File: config.mk
export PLATFORM = ihp-sg13g2
export DESIGN_NAME = ws28xx_frame_sequencer_flat
export DESIGN_NICKNAME = d
export VERILOG_FILES = /design/src/rtl/ws28xx_frame_sequencer_pkg.sv /design/src/rtl/ws28xx_frame_sequencer_if.sv /design/src/rtl/ws28xx_frame_sequencer_edge_detect.sv /design/src/rtl/ws28xx_frame_sequencer.sv /design/src/flat_wrapper.sv
export SDC_FILE = /design/constraint.sdc
export NUM_CORES = 1
export LEC_CHECK = 0
export ABC_AREA = 1
export BUFFER_PORTS_ARGS = -buffer_cell sg13g2_buf_2
export CAP_MARGIN = 40
export CORE_MARGIN = 22
export CORE_UTILIZATION = 60
export DETAILED_ROUTE_END_ITERATION = 10
export PLACE_DENSITY = 0.83
export REMOVE_ABC_BUFFERS = 1
export SLEW_MARGIN = 20
export SYNTH_ARGS = -nofsm -noshare
export SYNTH_HDL_FRONTEND = slang
export SYNTH_SLANG_ARGS = --single-unit
File: constraint.sdc
create_clock -name clk_i -period 2.6 [get_ports clk_i]
set_input_delay 0.52 -clock clk_i [delete_from_list [all_inputs] [get_ports clk_i]]
set_output_delay 0.52 -clock clk_i [all_outputs]
set_load 0.005 [all_outputs]
File: src/rtl/ws28xx_frame_sequencer_pkg.sv
// Shared types and default timing for the WS28xx frame sequencer.
// Timing defaults assume a 50 MHz clock.
package ws28xx_pkg;

  typedef enum logic [1:0] {
    IDLE  = 2'd0,
    ARMED = 2'd1,
    SHIFT = 2'd2,
    LATCH = 2'd3
  } ws28xx_state_t;

  localparam int WS28XX_T_BIT = 62;
  localparam int WS28XX_T_0H  = 20;
  localparam int WS28XX_T_1H  = 40;
  localparam int WS28XX_T_RST = 2500;

  function automatic int max_int(input int a, input int b);
    return (a > b) ? a : b;
  endfunction

endpackage

File: src/rtl/ws28xx_frame_sequencer_if.sv
// Host byte stream into the sequencer. A byte moves on any clock edge where
// byte_valid_i and byte_ready_o are both 1; valid must not wait for ready.
interface ws28xx_frame_sequencer_if;
  logic [7:0] byte_data_i;
  logic       byte_valid_i;
  logic       byte_ready_o;

  modport master (output byte_data_i, output byte_valid_i, input byte_ready_o);
  modport slave  (input byte_data_i, input byte_valid_i, output byte_ready_o);
endinterface

File: src/rtl/ws28xx_frame_sequencer_edge_detect.sv
// Registered rising/falling edge pulses of a synchronous level signal.
module edge_detect (
  input  logic clk_i,
  input  logic rst_n_i,
  input  logic sig_i,
  output logic pos_edge_o,
  output logic neg_edge_o,
  output logic both_edge_o
);

  logic r_prev;
  logic r_pos;
  logic r_neg;

  always_ff @(posedge clk_i or negedge rst_n_i) begin
    if (!rst_n_i) begin
      r_prev <= 1'b0;
      r_pos  <= 1'b0;
      r_neg  <= 1'b0;
    end else begin
      r_prev <= sig_i;
      r_pos  <= sig_i & ~r_prev;
      r_neg  <= ~sig_i & r_prev;
    end
  end

  assign pos_edge_o  = r_pos;
  assign neg_edge_o  = r_neg;
  assign both_edge_o = r_pos | r_neg;

endmodule

File: src/rtl/ws28xx_frame_sequencer.sv
// WS28xx NRZ serializer with frame sequencing (start, bytes, latch gap).
// Define WS28XX_UNDERRUN_DET_EN to build the sticky underrun_o flag.
module ws28xx_frame_sequencer
  import ws28xx_pkg::*;
#(
  parameter int T_BIT = WS28XX_T_BIT,
  parameter int T_0H  = WS28XX_T_0H,
  parameter int T_1H  = WS28XX_T_1H,
  parameter int T_RST = WS28XX_T_RST
) (
  input  logic                      clk_i,
  input  logic                      rst_i,
  input  logic                      frame_sync_i,
  ws28xx_frame_sequencer_if.slave   byte_if,
  output logic                      bit_o,
  output logic                      busy_o,
  output logic                      frame_done_o,
  output logic                      underrun_o,
  output ws28xx_state_t             state_o
);

  localparam int CNT_W = $clog2(max_int(T_BIT, T_RST));
  localparam logic [CNT_W-1:0] C_BIT_LAST = CNT_W'(T_BIT - 1);
  localparam logic [CNT_W-1:0] C_RST_LAST = CNT_W'(T_RST - 1);
  localparam logic [CNT_W-1:0] C_T0H      = CNT_W'(T_0H);
  localparam logic [CNT_W-1:0] C_T1H      = CNT_W'(T_1H);
  localparam logic             C_RST_ONE  = (T_RST == 1);

  if (!(T_0H > 0 && T_0H < T_1H && T_1H < T_BIT && T_RST > 0)) begin : g_bad_params
    $error("ws28xx_frame_sequencer: need 0 < T_0H < T_1H < T_BIT and T_RST > 0");
  end

  ws28xx_state_t    r_state;
  logic [CNT_W-1:0] r_cnt;
  logic [2:0]       r_bit_idx;
  logic [7:0]       r_shift;
  logic [7:0]       r_hold;
  logic             r_hold_full;
  logic             r_end_pending;
  logic             r_start_pending;
  logic             r_bit;
  logic             r_done;

  logic             w_rst_n;
  logic             w_start;
  logic             w_end;
  logic             w_both_edge_unused;
  logic             w_accept;
  logic [CNT_W-1:0] w_cnt_inc;
  logic [CNT_W-1:0] w_thr;

  assign w_rst_n = ~rst_i;

  edge_detect u_edge (
    .clk_i       (clk_i),
    .rst_n_i     (w_rst_n),
    .sig_i       (frame_sync_i),
    .pos_edge_o  (w_start),
    .neg_edge_o  (w_end),
    .both_edge_o (w_both_edge_unused)
  );

  assign byte_if.byte_ready_o = ~r_hold_full && (r_state == ARMED || r_state == SHIFT);
  assign w_accept  = byte_if.byte_valid_i & byte_if.byte_ready_o;
  assign w_cnt_inc = r_cnt + CNT_W'(1);
  assign w_thr     = r_shift[7] ? C_T1H : C_T0H;

`ifdef WS28XX_UNDERRUN_DET_EN
  logic r_underrun;
  assign underrun_o = r_underrun;
`else
  assign underrun_o = 1'b0;
`endif

  always_ff @(posedge clk_i or posedge rst_i) begin
    if (rst_i) begin
      r_state         <= IDLE;
      r_cnt           <= '0;
      r_bit_idx       <= '0;
      r_shift         <= '0;
      r_hold          <= '0;
      r_hold_full     <= 1'b0;
      r_end_pending   <= 1'b0;
      r_start_pending <= 1'b0;
      r_bit           <= 1'b0;
      r_done          <= 1'b0;
`ifdef WS28XX_UNDERRUN_DET_EN
      r_underrun      <= 1'b0;
`endif
    end else begin
      r_done <= 1'b0;
      if (w_accept) begin
        r_hold      <= byte_if.byte_data_i;
        r_hold_full <= 1'b1;
      end
      if (w_end && (r_state == ARMED || r_state == SHIFT)) r_end_pending <= 1'b1;

      case (r_state)
        IDLE: begin
          r_bit <= 1'b0;
          if (w_start) begin
            r_state <= ARMED;
`ifdef WS28XX_UNDERRUN_DET_EN
            r_underrun <= 1'b0;
`endif
          end
        end

        ARMED: begin
          r_bit <= 1'b0;
          if (r_hold_full) begin
            r_shift     <= r_hold;
            r_hold_full <= 1'b0;
            r_bit_idx   <= 3'd7;
            r_cnt       <= '0;
            r_bit       <= 1'b1;
            r_state     <= SHIFT;
          end else if ((w_end || r_end_pending) && !w_accept) begin
            // A byte landing with the end pulse is sent first; end stays pending.
            r_cnt   <= '0;
            r_done  <= C_RST_ONE;
            r_state <= LATCH;
          end
        end

        SHIFT: begin
          if (r_cnt != C_BIT_LAST) begin
            r_cnt <= w_cnt_inc;
            r_bit <= (w_cnt_inc < w_thr);
          end else if (r_bit_idx != 3'd0) begin
            r_shift   <= {r_shift[6:0], 1'b0};
            r_bit_idx <= r_bit_idx - 3'd1;
            r_cnt     <= '0;
            r_bit     <= 1'b1;
          end else if (r_hold_full || w_accept) begin
            // A byte arriving on the final cycle is forwarded without a gap.
            r_shift     <= r_hold_full ? r_hold : byte_if.byte_data_i;
            r_hold_full <= 1'b0;
            r_bit_idx   <= 3'd7;
            r_cnt       <= '0;
            r_bit       <= 1'b1;
          end else if (w_end || r_end_pending) begin
            r_cnt   <= '0;
            r_bit   <= 1'b0;
            r_done  <= C_RST_ONE;
            r_state <= LATCH;
          end else begin
            r_bit   <= 1'b0;
            r_state <= ARMED;
`ifdef WS28XX_UNDERRUN_DET_EN
            r_underrun <= 1'b1;
`endif
          end
        end

        LATCH: begin
          r_bit <= 1'b0;
          if (r_cnt == C_RST_LAST) begin
            r_cnt           <= '0;
            r_end_pending   <= 1'b0;
            r_start_pending <= 1'b0;
            if (r_start_pending || w_start) begin
              r_state <= ARMED;
`ifdef WS28XX_UNDERRUN_DET_EN
              r_underrun <= 1'b0;
`endif
            end else begin
              r_state <= IDLE;
            end
          end else begin
            r_cnt  <= w_cnt_inc;
            r_done <= (w_cnt_inc == C_RST_LAST);
            if (w_start) r_start_pending <= 1'b1;
          end
        end

        default: r_state <= IDLE;
      endcase
    end
  end

  assign bit_o        = r_bit;
  assign busy_o       = (r_state != IDLE);
  assign frame_done_o = r_done;
  assign state_o      = r_state;

endmodule

File: src/flat_wrapper.sv
// flat-port wrapper written by rule: the top's interface ports become plain ports
module ws28xx_frame_sequencer_flat import ws28xx_pkg::*;
#(
  parameter int T_BIT = WS28XX_T_BIT,
  parameter int T_0H  = WS28XX_T_0H,
  parameter int T_1H  = WS28XX_T_1H,
  parameter int T_RST = WS28XX_T_RST
)
  (clk_i, rst_i, frame_sync_i, bit_o, busy_o, frame_done_o, underrun_o, state_o, byte_if_byte_data_i, byte_if_byte_valid_i, byte_if_byte_ready_o);
  ws28xx_frame_sequencer_if byte_if_i ();
  input  logic clk_i;
  input  logic rst_i;
  input  logic frame_sync_i;
  output logic bit_o;
  output logic busy_o;
  output logic frame_done_o;
  output logic underrun_o;
  output ws28xx_state_t state_o;
  input wire logic [$bits(byte_if_i.byte_data_i)-1:0] byte_if_byte_data_i;
  input wire logic [$bits(byte_if_i.byte_valid_i)-1:0] byte_if_byte_valid_i;
  output wire logic [$bits(byte_if_i.byte_ready_o)-1:0] byte_if_byte_ready_o;
  assign byte_if_i.byte_data_i = byte_if_byte_data_i;
  assign byte_if_i.byte_valid_i = byte_if_byte_valid_i;
  assign byte_if_byte_ready_o = byte_if_i.byte_ready_o;
  ws28xx_frame_sequencer #(.T_BIT(T_BIT), .T_0H(T_0H), .T_1H(T_1H), .T_RST(T_RST)) u_core (.clk_i(clk_i), .rst_i(rst_i), .frame_sync_i(frame_sync_i), .byte_if(byte_if_i), .bit_o(bit_o), .busy_o(busy_o), .frame_done_o(frame_done_o), .underrun_o(underrun_o), .state_o(state_o));
endmodule
**Word-level counts from Yosys, hierarchy flattened**

Index checks and enable logic that the tools add are counted.

- $add $sub $neg: 2
- Magnitude comparators: 1
- Eq/ne operators: 15
- Multiplexer cells: 48
- Bitwise operators: 6
- Reduce and logical (&&, ||, !) cells: 19

Operators with widths:

| kind | count |
|---|---|
| 12-bit 2-to-1 mux | 7 |
| 8-bit 2-to-1 mux | 5 |
| 12-bit case mux with 3 select lines | 1 |
| 12-bit == test, second input constant | 2 |
| 1-bit 2-to-1 mux | 17 |
| 2-bit 2-to-1 mux | 8 |
| 8-bit case mux with 2 select lines | 1 |
| 12-bit by 1-bit adder with 12-bit output, second input constant | 1 |
| 12-bit less-than comparator | 1 |
| 3-bit 2-to-1 mux | 4 |
| 12-bit by 6-bit inequality test with 1-bit output, second input constant | 1 |
| 2-bit inequality test, second input constant | 4 |
| 2-bit case mux with 4 select lines | 1 |
| 6-bit 2-to-1 mux | 1 |
| 3-bit case mux with 2 select lines | 1 |
| 6-bit AND reduction | 1 |
| 2-bit nonzero test | 3 |
| 3-bit nonzero test | 2 |
| 5-bit inequality test, second input constant | 1 |
| 2-bit == test, second input constant | 2 |
| 1-bit logical OR | 4 |
| 2-bit by 1-bit inequality test with 1-bit output, second input constant | 2 |
| 4-bit AND reduction | 1 |
| 1-bit AND | 3 |
| 13 further kinds | 17 |

- Register bits: 41
- Input bits: 12
- Output and inout port bits: 7
- Word-level logic and storage cells: 104

**Longest topological paths before layout**

Gate-level depths: netlist (run 1).

- Depth in word-level cells: 9
- Gate-level depth with buffers: 12
- Mapped depth without buffers: 11

**By module**

Synthesis (run 1) repeated with hierarchy kept, for this count alone.

- Cell total of the unflattened synthesis: 267
- Area, all modules: 3962.3 µm²

By module, submodules not included:

| module | instances | cells each | area each (µm²) | seq. area each (µm²) |
|---|---|---|---|---|
| ws28xx_frame_sequencer | 1 | 257 | 3755.5 | 1861.6 |
| edge_detect | 1 | 10 | 206.8 | 147.0 |

**Worst setup path before layout (run 1)**

Ideal clock, no wire load.

- Kind: register to register
- Start point: register u_core.r_state[1] (netlist: u_core.state_o[1])
- End point: register u_core.r_cnt[9]
- Library setup time: 128 ps
- Data arrival time: 1049 ps
- Path slack: 1423 ps
- Stages on the path, launching flop included: 11
- Buffers on the path: 0
- Path through: dfrbpq_1 > inv_4 > nor2_2 > nand2_2 > nor2_2 > inv_4 > nor3_2 > a21oi_2 > inv_4 > nand2_1 > o21ai_1

- Word-level cells in the longest chain between the ends: 9

RTL lines:

| item | RTL line | RTL |
|---|---|---|
| from (decl) | ws28xx_frame_sequencer.sv:33 | `ws28xx_state_t r_state;` |
| from (signal assigned) | ws28xx_frame_sequencer.sv:77 | `r_state <= IDLE;` |
| from (signal assigned) | ws28xx_frame_sequencer.sv:102 | `r_state <= ARMED;` |
| from (signal assigned) | ws28xx_frame_sequencer.sv:117 | `r_state <= SHIFT;` |
| 2-bit by 1-bit == test with 1-bit output or 2-bit == test (tied branches) | ws28xx_frame_sequencer.sv:63, ws28xx_frame_sequencer.sv:98 |  |
| 1-bit logical OR | ws28xx_frame_sequencer.sv:63 | `assign byte_if.byte_ready_o = ~r_hold_full && (r_state == ARMED \|\| r_state == SHIFT);` |
| 1-bit logical AND | ws28xx_frame_sequencer.sv:63 |  |
| 1-bit AND | ws28xx_frame_sequencer.sv:64 | `assign w_accept = byte_if.byte_valid_i & byte_if.byte_ready_o;` |
| 1-bit logical OR | ws28xx_frame_sequencer.sv:135 | `end else if (r_hold_full \|\| w_accept) begin` |
| 12-bit 2-to-1 mux | ws28xx_frame_sequencer.sv:135 |  |
| 12-bit 2-to-1 mux | ws28xx_frame_sequencer.sv:130 | `end else if (r_bit_idx != 3'd0) begin` |
| 12-bit 2-to-1 mux | ws28xx_frame_sequencer.sv:127 | `if (r_cnt != C_BIT_LAST) begin` |
| 12-bit case mux with 3 select lines | ws28xx_frame_sequencer.sv:98 | `case (r_state)` |
| to (signal assigned) | ws28xx_frame_sequencer.sv:128 | `r_cnt <= w_cnt_inc;` |
| to (signal assigned) | ws28xx_frame_sequencer.sv:171 | `r_cnt <= w_cnt_inc;` |
| to (decl) | ws28xx_frame_sequencer.sv:34 | `logic [CNT_W-1:0] r_cnt;` |

Parallel ways exist; a longest one is shown, timed or not.
A chain may end at the register's enable or synchronous reset.

**Worst setup path after layout (run 1)**

- Start point: register u_core.r_state[0] (netlist: u_core.state_o[0])
- End point: output byte_if_byte_ready_o

- Word-level cells in the longest chain between the ends: 3

RTL lines:

| item | RTL line | RTL |
|---|---|---|
| 2-bit by 1-bit == test with 1-bit output or 2-bit == test (tied branches) | ws28xx_frame_sequencer.sv:63 |  |
| 1-bit logical OR (*) | ws28xx_frame_sequencer.sv:63 |  |
| 1-bit logical AND (*) | ws28xx_frame_sequencer.sv:63 |  |
| to (decl) | flat_wrapper.sv:21 | `output wire logic [$bits(byte_if_i.byte_ready_o)-1:0] byte_if_byte_ready_o;` |

Mark *: on every way between the ends. The rest lies on a longest branch, timed or not.

==> results of run 1 <==
through the flow:
step,power [uW],worst slack [ps],area (um^2)
4_1_cts,2540,1140,4530
2_1_floorplan,1990,1160,4120
3_5_place_dp,2260,1140,4360
3_3_place_gp,2230,1160,4360
6_report,2530,1140,4530
5_1_grt,2710,990,4530
final timing paths:
kind                                           startpoint                                 end  slack (ps)  cells past startpoint
min in group asynchronous                           rst_i        u_core.r_hold[3]$_DFFE_PP0P_         550                      2
hold reg to reg            u_core.u_edge.r_prev$_DFF_PP0_  u_core.u_edge.pos_edge_o$_DFF_PP0_         240                      1
setup reg to reg              u_core.r_cnt[9]$_DFFE_PP0P_     u_core.r_bit_idx[1]$_DFFE_PP0P_        1140                     11
setup / recovery            u_core.state_o[0]$_DFFE_PP0P_                byte_if_byte_ready_o        1140                      5
hold / removal             u_core.u_edge.r_prev$_DFF_PP0_  u_core.u_edge.pos_edge_o$_DFF_PP0_         240                      1
max in group asynchronous                           rst_i         u_core.r_cnt[1]$_DFFE_PP0P_        1560                      4
power by group through the flow:
stage / combinational [uW] / clock (uW) / sequential, uW
2_1_floorplan: 669 / 0 / 1320
3_3_place_gp: 878 / 0 / 1360
3_5_place_dp: 900 / 0 / 1360
4_1_cts: 901 / 286 / 1350
5_1_grt: 1030 / 313 / 1370
6_report: 901 / 279 / 1350
kinds of logic (layout without fill, tap and decap cells):
kind of cell | after synthesis | after routing | share of synthesized area, %
multiplexers | 4 | 4 | 1.74
other | 1 | 1 | 0.174
AND/OR/NAND/NOR | 174 | 174 | 33.2
buffers and inverters | 46 | 87 | 7.13
XOR/XNOR | 4 | 4 | 1.39
flip-flops | 41 | 41 | 48.1
AO/OA/AOI/OAI | 36 | 36 | 8.26
critical path: cells and delay by family (launching register included):
kind / cells / cell delay (ps)
and+or+nand+nor: 3 / 310
buffers and inverters: 2 / 140
DFF: 1 / 270
registers in the layout (all words and copies together), names as in the netlist:
signal	flops
u_core.r_bit_idx	3
u_core.r_end_pending	1
u_core.r_hold_full	1
u_core.u_edge.r_prev	1
u_core.r_cnt	12
u_core.state_o	2
u_core.r_shift	8
u_core.u_edge.pos_edge_o	1
u_core.r_start_pending	1
u_core.r_hold	8
u_core.u_edge.neg_edge_o	1
u_core.bit_o	1
u_core.frame_done_o	1
cell usage in the layout, fill, tap and decap left out, drive strengths merged, types with 7 or more instances in the layout:
cell    count
nor2       43
nand2      87
nand3      24
buf        39
nor3        7
inv        48
dfrbpq     41
o21ai      21
a21oi      12
metal layers:
layer   share of wire [%]  track usage [%]
Metal2                 52             16.0
Metal3                 45             9.81
Metal4                3.6           0.0294
Metal5                  0                0
cell type report:
class / instances / share of cell area, %
tie cells: 1 / 0.160
clock buffers: 9 / 2.88
flip-flops and latches: 41 / 44.3
repair buffers: 30 / 5.48
inverters: 41 / 5.28
multi-input cells: 218 / 41.0
clock inverters: 7 / 0.841
==> impl_metrics.csv, run 1 <==
group,metric,value,unit
timing,min_period,1460,ps
layout,fin_nets,354,
drt,vias_per_cell,5.74,
drt,antenna_left,0,
floorplan,dieHeight,127,um
drt,dr_wl_metal4,240,um
global_route,antenna_found_initial,0,
timing,finalMaxSlewViolations,0,
drt,firstDrtPassIters,4,
timing,post-route-period-util,56.2,%
clock_tree,path_clk_slew,40,ps
logic_synthesis,avgSynthCellArea,13.6,um^2
layout,syn2layout_area_growth,8.61,%
timing,max_freq,0.684,GHz
run_status,status,"completed",
worst_setup_path,path_cells,"inv_1 > nor2_1 > nand2_1 > nand2_1 > buf_2",
place,gp_congestion,0.488,
logic_synthesis,yosysTopAreaCell,"dfrbpq_1",
global_route,grt_usage,6.27,%
timing,finClkSkew,3.88,ps
worst_setup_path,cp.arrival,940,ps
power_and_ir_drop,power_frac_comb,35.6,%
timing,setup_violations,0,
layout,diodes,0,
drt,drc,0,
floorplan,rows,21,
drt,metal3_length,3020,um
worst_setup_path,path_common_cell,"nand2_1",
clock_tree,cts_sinks,41,
clock_tree,root_buffer,"buf_4",
floorplan,start_util,63.3,%
layout,register_area,2010,um^2
drt,metal2_length,3480,um
power_and_ir_drop,ir_drop,5.10,mV
global_route,grt_start_max_net_pins,9,
worst_setup_path,cp-end-kind,"primary output",
clock_tree,postCtsSetupBuffers,0,
logic_synthesis,yosys-top-cells-count,"nand2_1 (83), dfrbpq_1 (41), nor2_1 (40)",
timing,relSlewSlack,87.9,%
logic_synthesis,netlist.area_leader.share,48.1,%
worst_setup_path,start_kind,"flip-flop",
clock_tree,clk_latency,230,ps
power_and_ir_drop,p_sw_share,32.5,%
logic_synthesis,synth_area_leaders,"dfrbpq_1 (48%), nand2_1 (14%), nor2_1 (7.0%), nand3_1 (5.2%), inv_1 (5.0%)",
clock_tree,post_cts_resized,0,
place,io_buffers,17,
layout,fin_util,68.8,%
timing,finalHoldViolations,0,
logic_synthesis,ys_ff_latch,41,
logic_synthesis,yosysWarningCount,1,
place,dp_hpwl,5440,um
floorplan,die_area,16200,um^2
clock_tree,cts_hold_buf,0,
layout,multi_input_area,1860,um^2
power_and_ir_drop,p_leak,0.149,uW
clock_tree,cts_buffers,9,
clock_tree,cts_max_level,3,
clock_tree,clock_path_buffers,2,
worst_setup_path,critical_path_required,2080,ps
logic_synthesis,synth_ff_type,"dfrbpq_1",
flow_run,cap_viol_max_count,0,
power_and_ir_drop,switchingPower,823,uW
layout,fill_cells,336,
logic_synthesis,synth.cell_area,4170,um^2
worst_setup_path,criticalPathCategory,"reg2out",
floorplan,core_area,6590,um^2
global_route,grt_pass1_vias,1959,
clock_tree,cts_tree,"built",
min_path,holdCritPathClass,"reg2reg",
worst_setup_path,crit_slowest_cell,"dfrbpq_1",
logic_synthesis,yosysMostFrequentCell,"nand2_1",
layout,layout-drive-gt1-share,11.2,%
layout,instances_no_fill,347,
global_route,grt_pass1_wl,11300,um
power_and_ir_drop,power_density,558,nW/um^2
place,place_inst,331,
timing,drv_fanout,0,
worst_setup_path,max_stage_delay,270,ps
logic_synthesis,synth_cells,306,
timing,finalSetupTns,0,ps
worst_setup_path,worstPathMaxFanout,7,
floorplan,dieWidth,127,um
timing,tightest_slew,302,ps
logic_synthesis,seq_area_frac_synth,48.1,%
drt,drtIter0Drc,127,
floorplan,tap-cell-count,0,
timing,rsz0062_at_grt,"false",
drt,drt_wl_total,6750,um
drt,via_count,1991,
global_route,grt_overflow,0,
power_and_ir_drop,seq_power_share,53.4,%
power_and_ir_drop,pwr-share-clk,11.0,%
logic_synthesis,synthDistinctLibCells,26,
drt,routedWlPerCell,19.4,um
timing,whs,245,ps
power_and_ir_drop,internal_power,1710,uW
floorplan,ios,19,
(Power assumes the default switching activity.)
==> run 2, diff against run 1 <==
--- a/config.mk
+++ b/config.mk
@@ -9,9 +9,9 @@
 export BUFFER_PORTS_ARGS = -buffer_cell sg13g2_buf_2
 export CAP_MARGIN = 40
 export CORE_MARGIN = 22
-export CORE_UTILIZATION = 60
+export CORE_UTILIZATION = 59
 export DETAILED_ROUTE_END_ITERATION = 10
-export PLACE_DENSITY = 0.83
+export PLACE_DENSITY = 0.82
 export REMOVE_ABC_BUFFERS = 1
 export SLEW_MARGIN = 20
 export SYNTH_ARGS = -nofsm -noshare
==> constraint.sdc (replaced) <==
create_clock -name clk_i -period 1.4 [get_ports clk_i]
set_input_delay 0.28 -clock clk_i [delete_from_list [all_inputs] [get_ports clk_i]]
set_output_delay 0.28 -clock clk_i [all_outputs]
set_load 0.005 [all_outputs]
==> impl_metrics.csv, run 2 (same netlist as run 1, synthesis figures left out) <==
group,metric,value,unit
run_status,status,"completed",
timing,whs,149,ps
global_route,grt_usage,6.54,%
global_route,gr-usage-metal4,0,%
clock_tree,path_clk_slew,50,ps
place,gp_congestion,0.483,
place,dp_hpwl,5640,um
clock_tree,cts_tree,"built",
floorplan,dieHeight,128,um
worst_setup_path,cp-end-kind,"flip-flop",
floorplan,tap-cell-count,0,
layout,syn2layout_area_growth,11.1,%
floorplan,ios,19,
global_route,use_metal3,9.87,%
global_route,grt_overflow,0,
worst_setup_path,path_common_cell,"nand2_1",
power_and_ir_drop,power,4810,uW
timing,min_period,1300,ps
drt,drtIter0Drc,96,
worst_setup_path,max_stage_delay,230,ps
global_route,grt_start_max_net_pins,9,
layout,mostFrequentLayoutCells,"nand2_1 (83), inv_1 (44), dfrbpq_1 (41), nor2_1 (35), nand3_1 (24)",
floorplan,dieWidth,128,um
worst_setup_path,criticalPathCategory,"reg2reg",
clock_tree,cts_sinks,41,
min_path,holdCritPathClass,"in2reg",
power_and_ir_drop,ir_drop,9.19,mV
worst_setup_path,path_cells,"nor2_2 > nand3_1 > nor2_2 > nand2_1 > nand2_1 > nand2_2 > nor2_2 > nand2_2 > buf_1 > nand2_1 > nand2_1",
power_and_ir_drop,power_frac_comb,36.9,%
drt,routedWlPerCell,20.1,um
timing,post-route-period-util,93.2,%
clock_tree,root_buffer,"buf_4",
power_and_ir_drop,p_leak,0.166,uW
drt,via_count,2030,
timing,relSlewSlack,90.7,%
layout,fin_nets,363,
drt,firstDrtPassIters,4,
timing,finalHoldViolations,0,
worst_setup_path,crit_start,"u_core.r_cnt[9]$_DFFE_PP0P_",
power_and_ir_drop,seq_power_share,52.2,%
drt,antenna_left,0,
flow_run,cap_viol_max_count,0,
timing,finalMaxSlewViolations,0,
floorplan,core_area,6990,um^2
timing,tightest_slew,233,ps
worst_setup_path,crit_slowest_cell,"dfrbpq_1",
layout,fin_util,66.4,%
timing,rsz0062_at_grt,"true",
global_route,grtUsagemetal2,17.2,%
drt,drc,0,
clock_tree,cts_max_level,3,
worst_setup_path,start_kind,"flip-flop",
layout,diodes,0,
clock_tree,cts_hold_buf,0,
clock_tree,clk_latency,230,ps
timing,drv_fanout,0,
floorplan,die_area,16400,um^2
timing,fin_ws,95.4,ps
power_and_ir_drop,power_density,1040,nW/um^2
layout,final_common_cell,"nand2_1",
worst_setup_path,worstPathMaxFanout,6,
power_and_ir_drop,internal_power,3220,uW
place,io_buffers,17,
worst_setup_path,timing.rr.start,"u_core.r_cnt[9]$_DFFE_PP0P_",
clock_tree,cts_buffers,9,
global_route,antenna_found_initial,0,
global_route,grt_pass1_wl,11900,um
drt,drt_wl_total,7150,um
layout,layout-drive-gt1-share,13.8,%
global_route,busiest_layer,"Metal2",
worst_setup_path,path_delay_family,"simple AND/OR/NAND/NOR gates",
timing,setup_violations,0,
timing,max_freq,0.766,GHz
power_and_ir_drop,pwr-share-clk,10.9,%
clock_tree,clock_path_buffers,2,
worst_setup_path,r2r_end,"u_core.r_shift[0]$_DFFE_PP0P_",
worst_setup_path,critical_path_required,1510,ps
worst_setup_path,worstRegToRegCells,11,
worst_setup_path,cp.arrival,1420,ps
worst_setup_path,rrSetupSlack,100,ps
layout,largest_register,"u_core.r_cnt",
worst_setup_path,path_buf_inv,1,
place,place_ws,11.8,ps
worst_setup_path,cp.depth,11,
floorplan,start_util,59.7,%
timing,finClkSkew,4.89,ps
worst_setup_path,setup.worst_path.end,"u_core.r_shift[0]$_DFFE_PP0P_",
power_and_ir_drop,switchingPower,1590,uW
global_route,grt_pass1_vias,2045,
power_and_ir_drop,p_sw_share,33.0,%
layout,reg.largest.list,"u_core.r_cnt: 12 flops, u_core.r_hold: 8 flops, u_core.r_shift: 8 flops",
floorplan,rows,22,
drt,vias_per_cell,5.70,
layout,largest_reg_flops,12,
[run 2: cell types whose count changed in the layout (fill, tap and decap cells not counted), sizes merged]
cell	before	now
buf	39	48
[run 2: cell type report]
type | instances | area [um^2]
fill | 371 | 2350
sequential | 41 | 2010
timing repair buffer | 39 | 325
tie | 1 | 7.26
inverter | 41 | 241
multi-input combinational | 218 | 1890
clock buffer | 9 | 131
clock inverter | 7 | 38.1
[run 2: worst register-to-register path, delay by kind of cell, from the launching register on]
kind                   cells  stage delay [ps]
DFF                        1              230
and+or+nand+nor           10              850
buffers and inverters      1              130
[run 2: worst min-delay path by stage]
| stage | startpoint | endpoint | slack, ps | depth (start not counted) |
|---|---|---|---|---|
| after floorplan | u_core.u_edge.r_prev$_DFF_PP0_ | u_core.u_edge.pos_edge_o$_DFF_PP0_ | 220 | 1 |
| after global placement | u_core.u_edge.r_prev$_DFF_PP0_ | u_core.u_edge.pos_edge_o$_DFF_PP0_ | 230 | 1 |
| after detailed placement | u_core.u_edge.r_prev$_DFF_PP0_ | u_core.u_edge.pos_edge_o$_DFF_PP0_ | 240 | 1 |
| after CTS | frame_sync_i | u_core.u_edge.r_prev$_DFF_PP0_ | 140 | 1 |
| after global routing | frame_sync_i | u_core.u_edge.r_prev$_DFF_PP0_ | 120 | 1 |
| final | frame_sync_i | u_core.u_edge.r_prev$_DFF_PP0_ | 150 | 1 |
[run 2: what timing repair did]
| item | CTS | global route |
|---|---|---|
| pin swaps | 1 | 1 |
| cloned | 0 | 0 |
| setup buffers | 1 | 0 |
| endpoints found under the setup margin | 1 | 16 |
| resized for setup | 0 | 8 |
[run 2: per-stage QoR]
stage	setup TNS [ps]	instance area [um^2]	cells
after CTS	0	4600	356
after detailed placement	0	4430	339
after global placement	0	4430	339
after floorplan	0	4120	301
after global routing	-16.6	4640	356
final	0	4640	356
[run 2: layer usage]
layer	up-vias	routed length [um]
Metal4	2	251
Metal3	42	3060
Metal2	884	3810
Metal5	-	31
Metal1	1102	-
[run 2: power groups by stage]
stage,clock network [uW],registers [uW],logic (uW)
finish,523,2510,1780
global route,582,2550,2000
CTS,539,2510,1740
detailed placement,0,2530,1720
global placement,0,2520,1670
floorplan,0,2460,1240
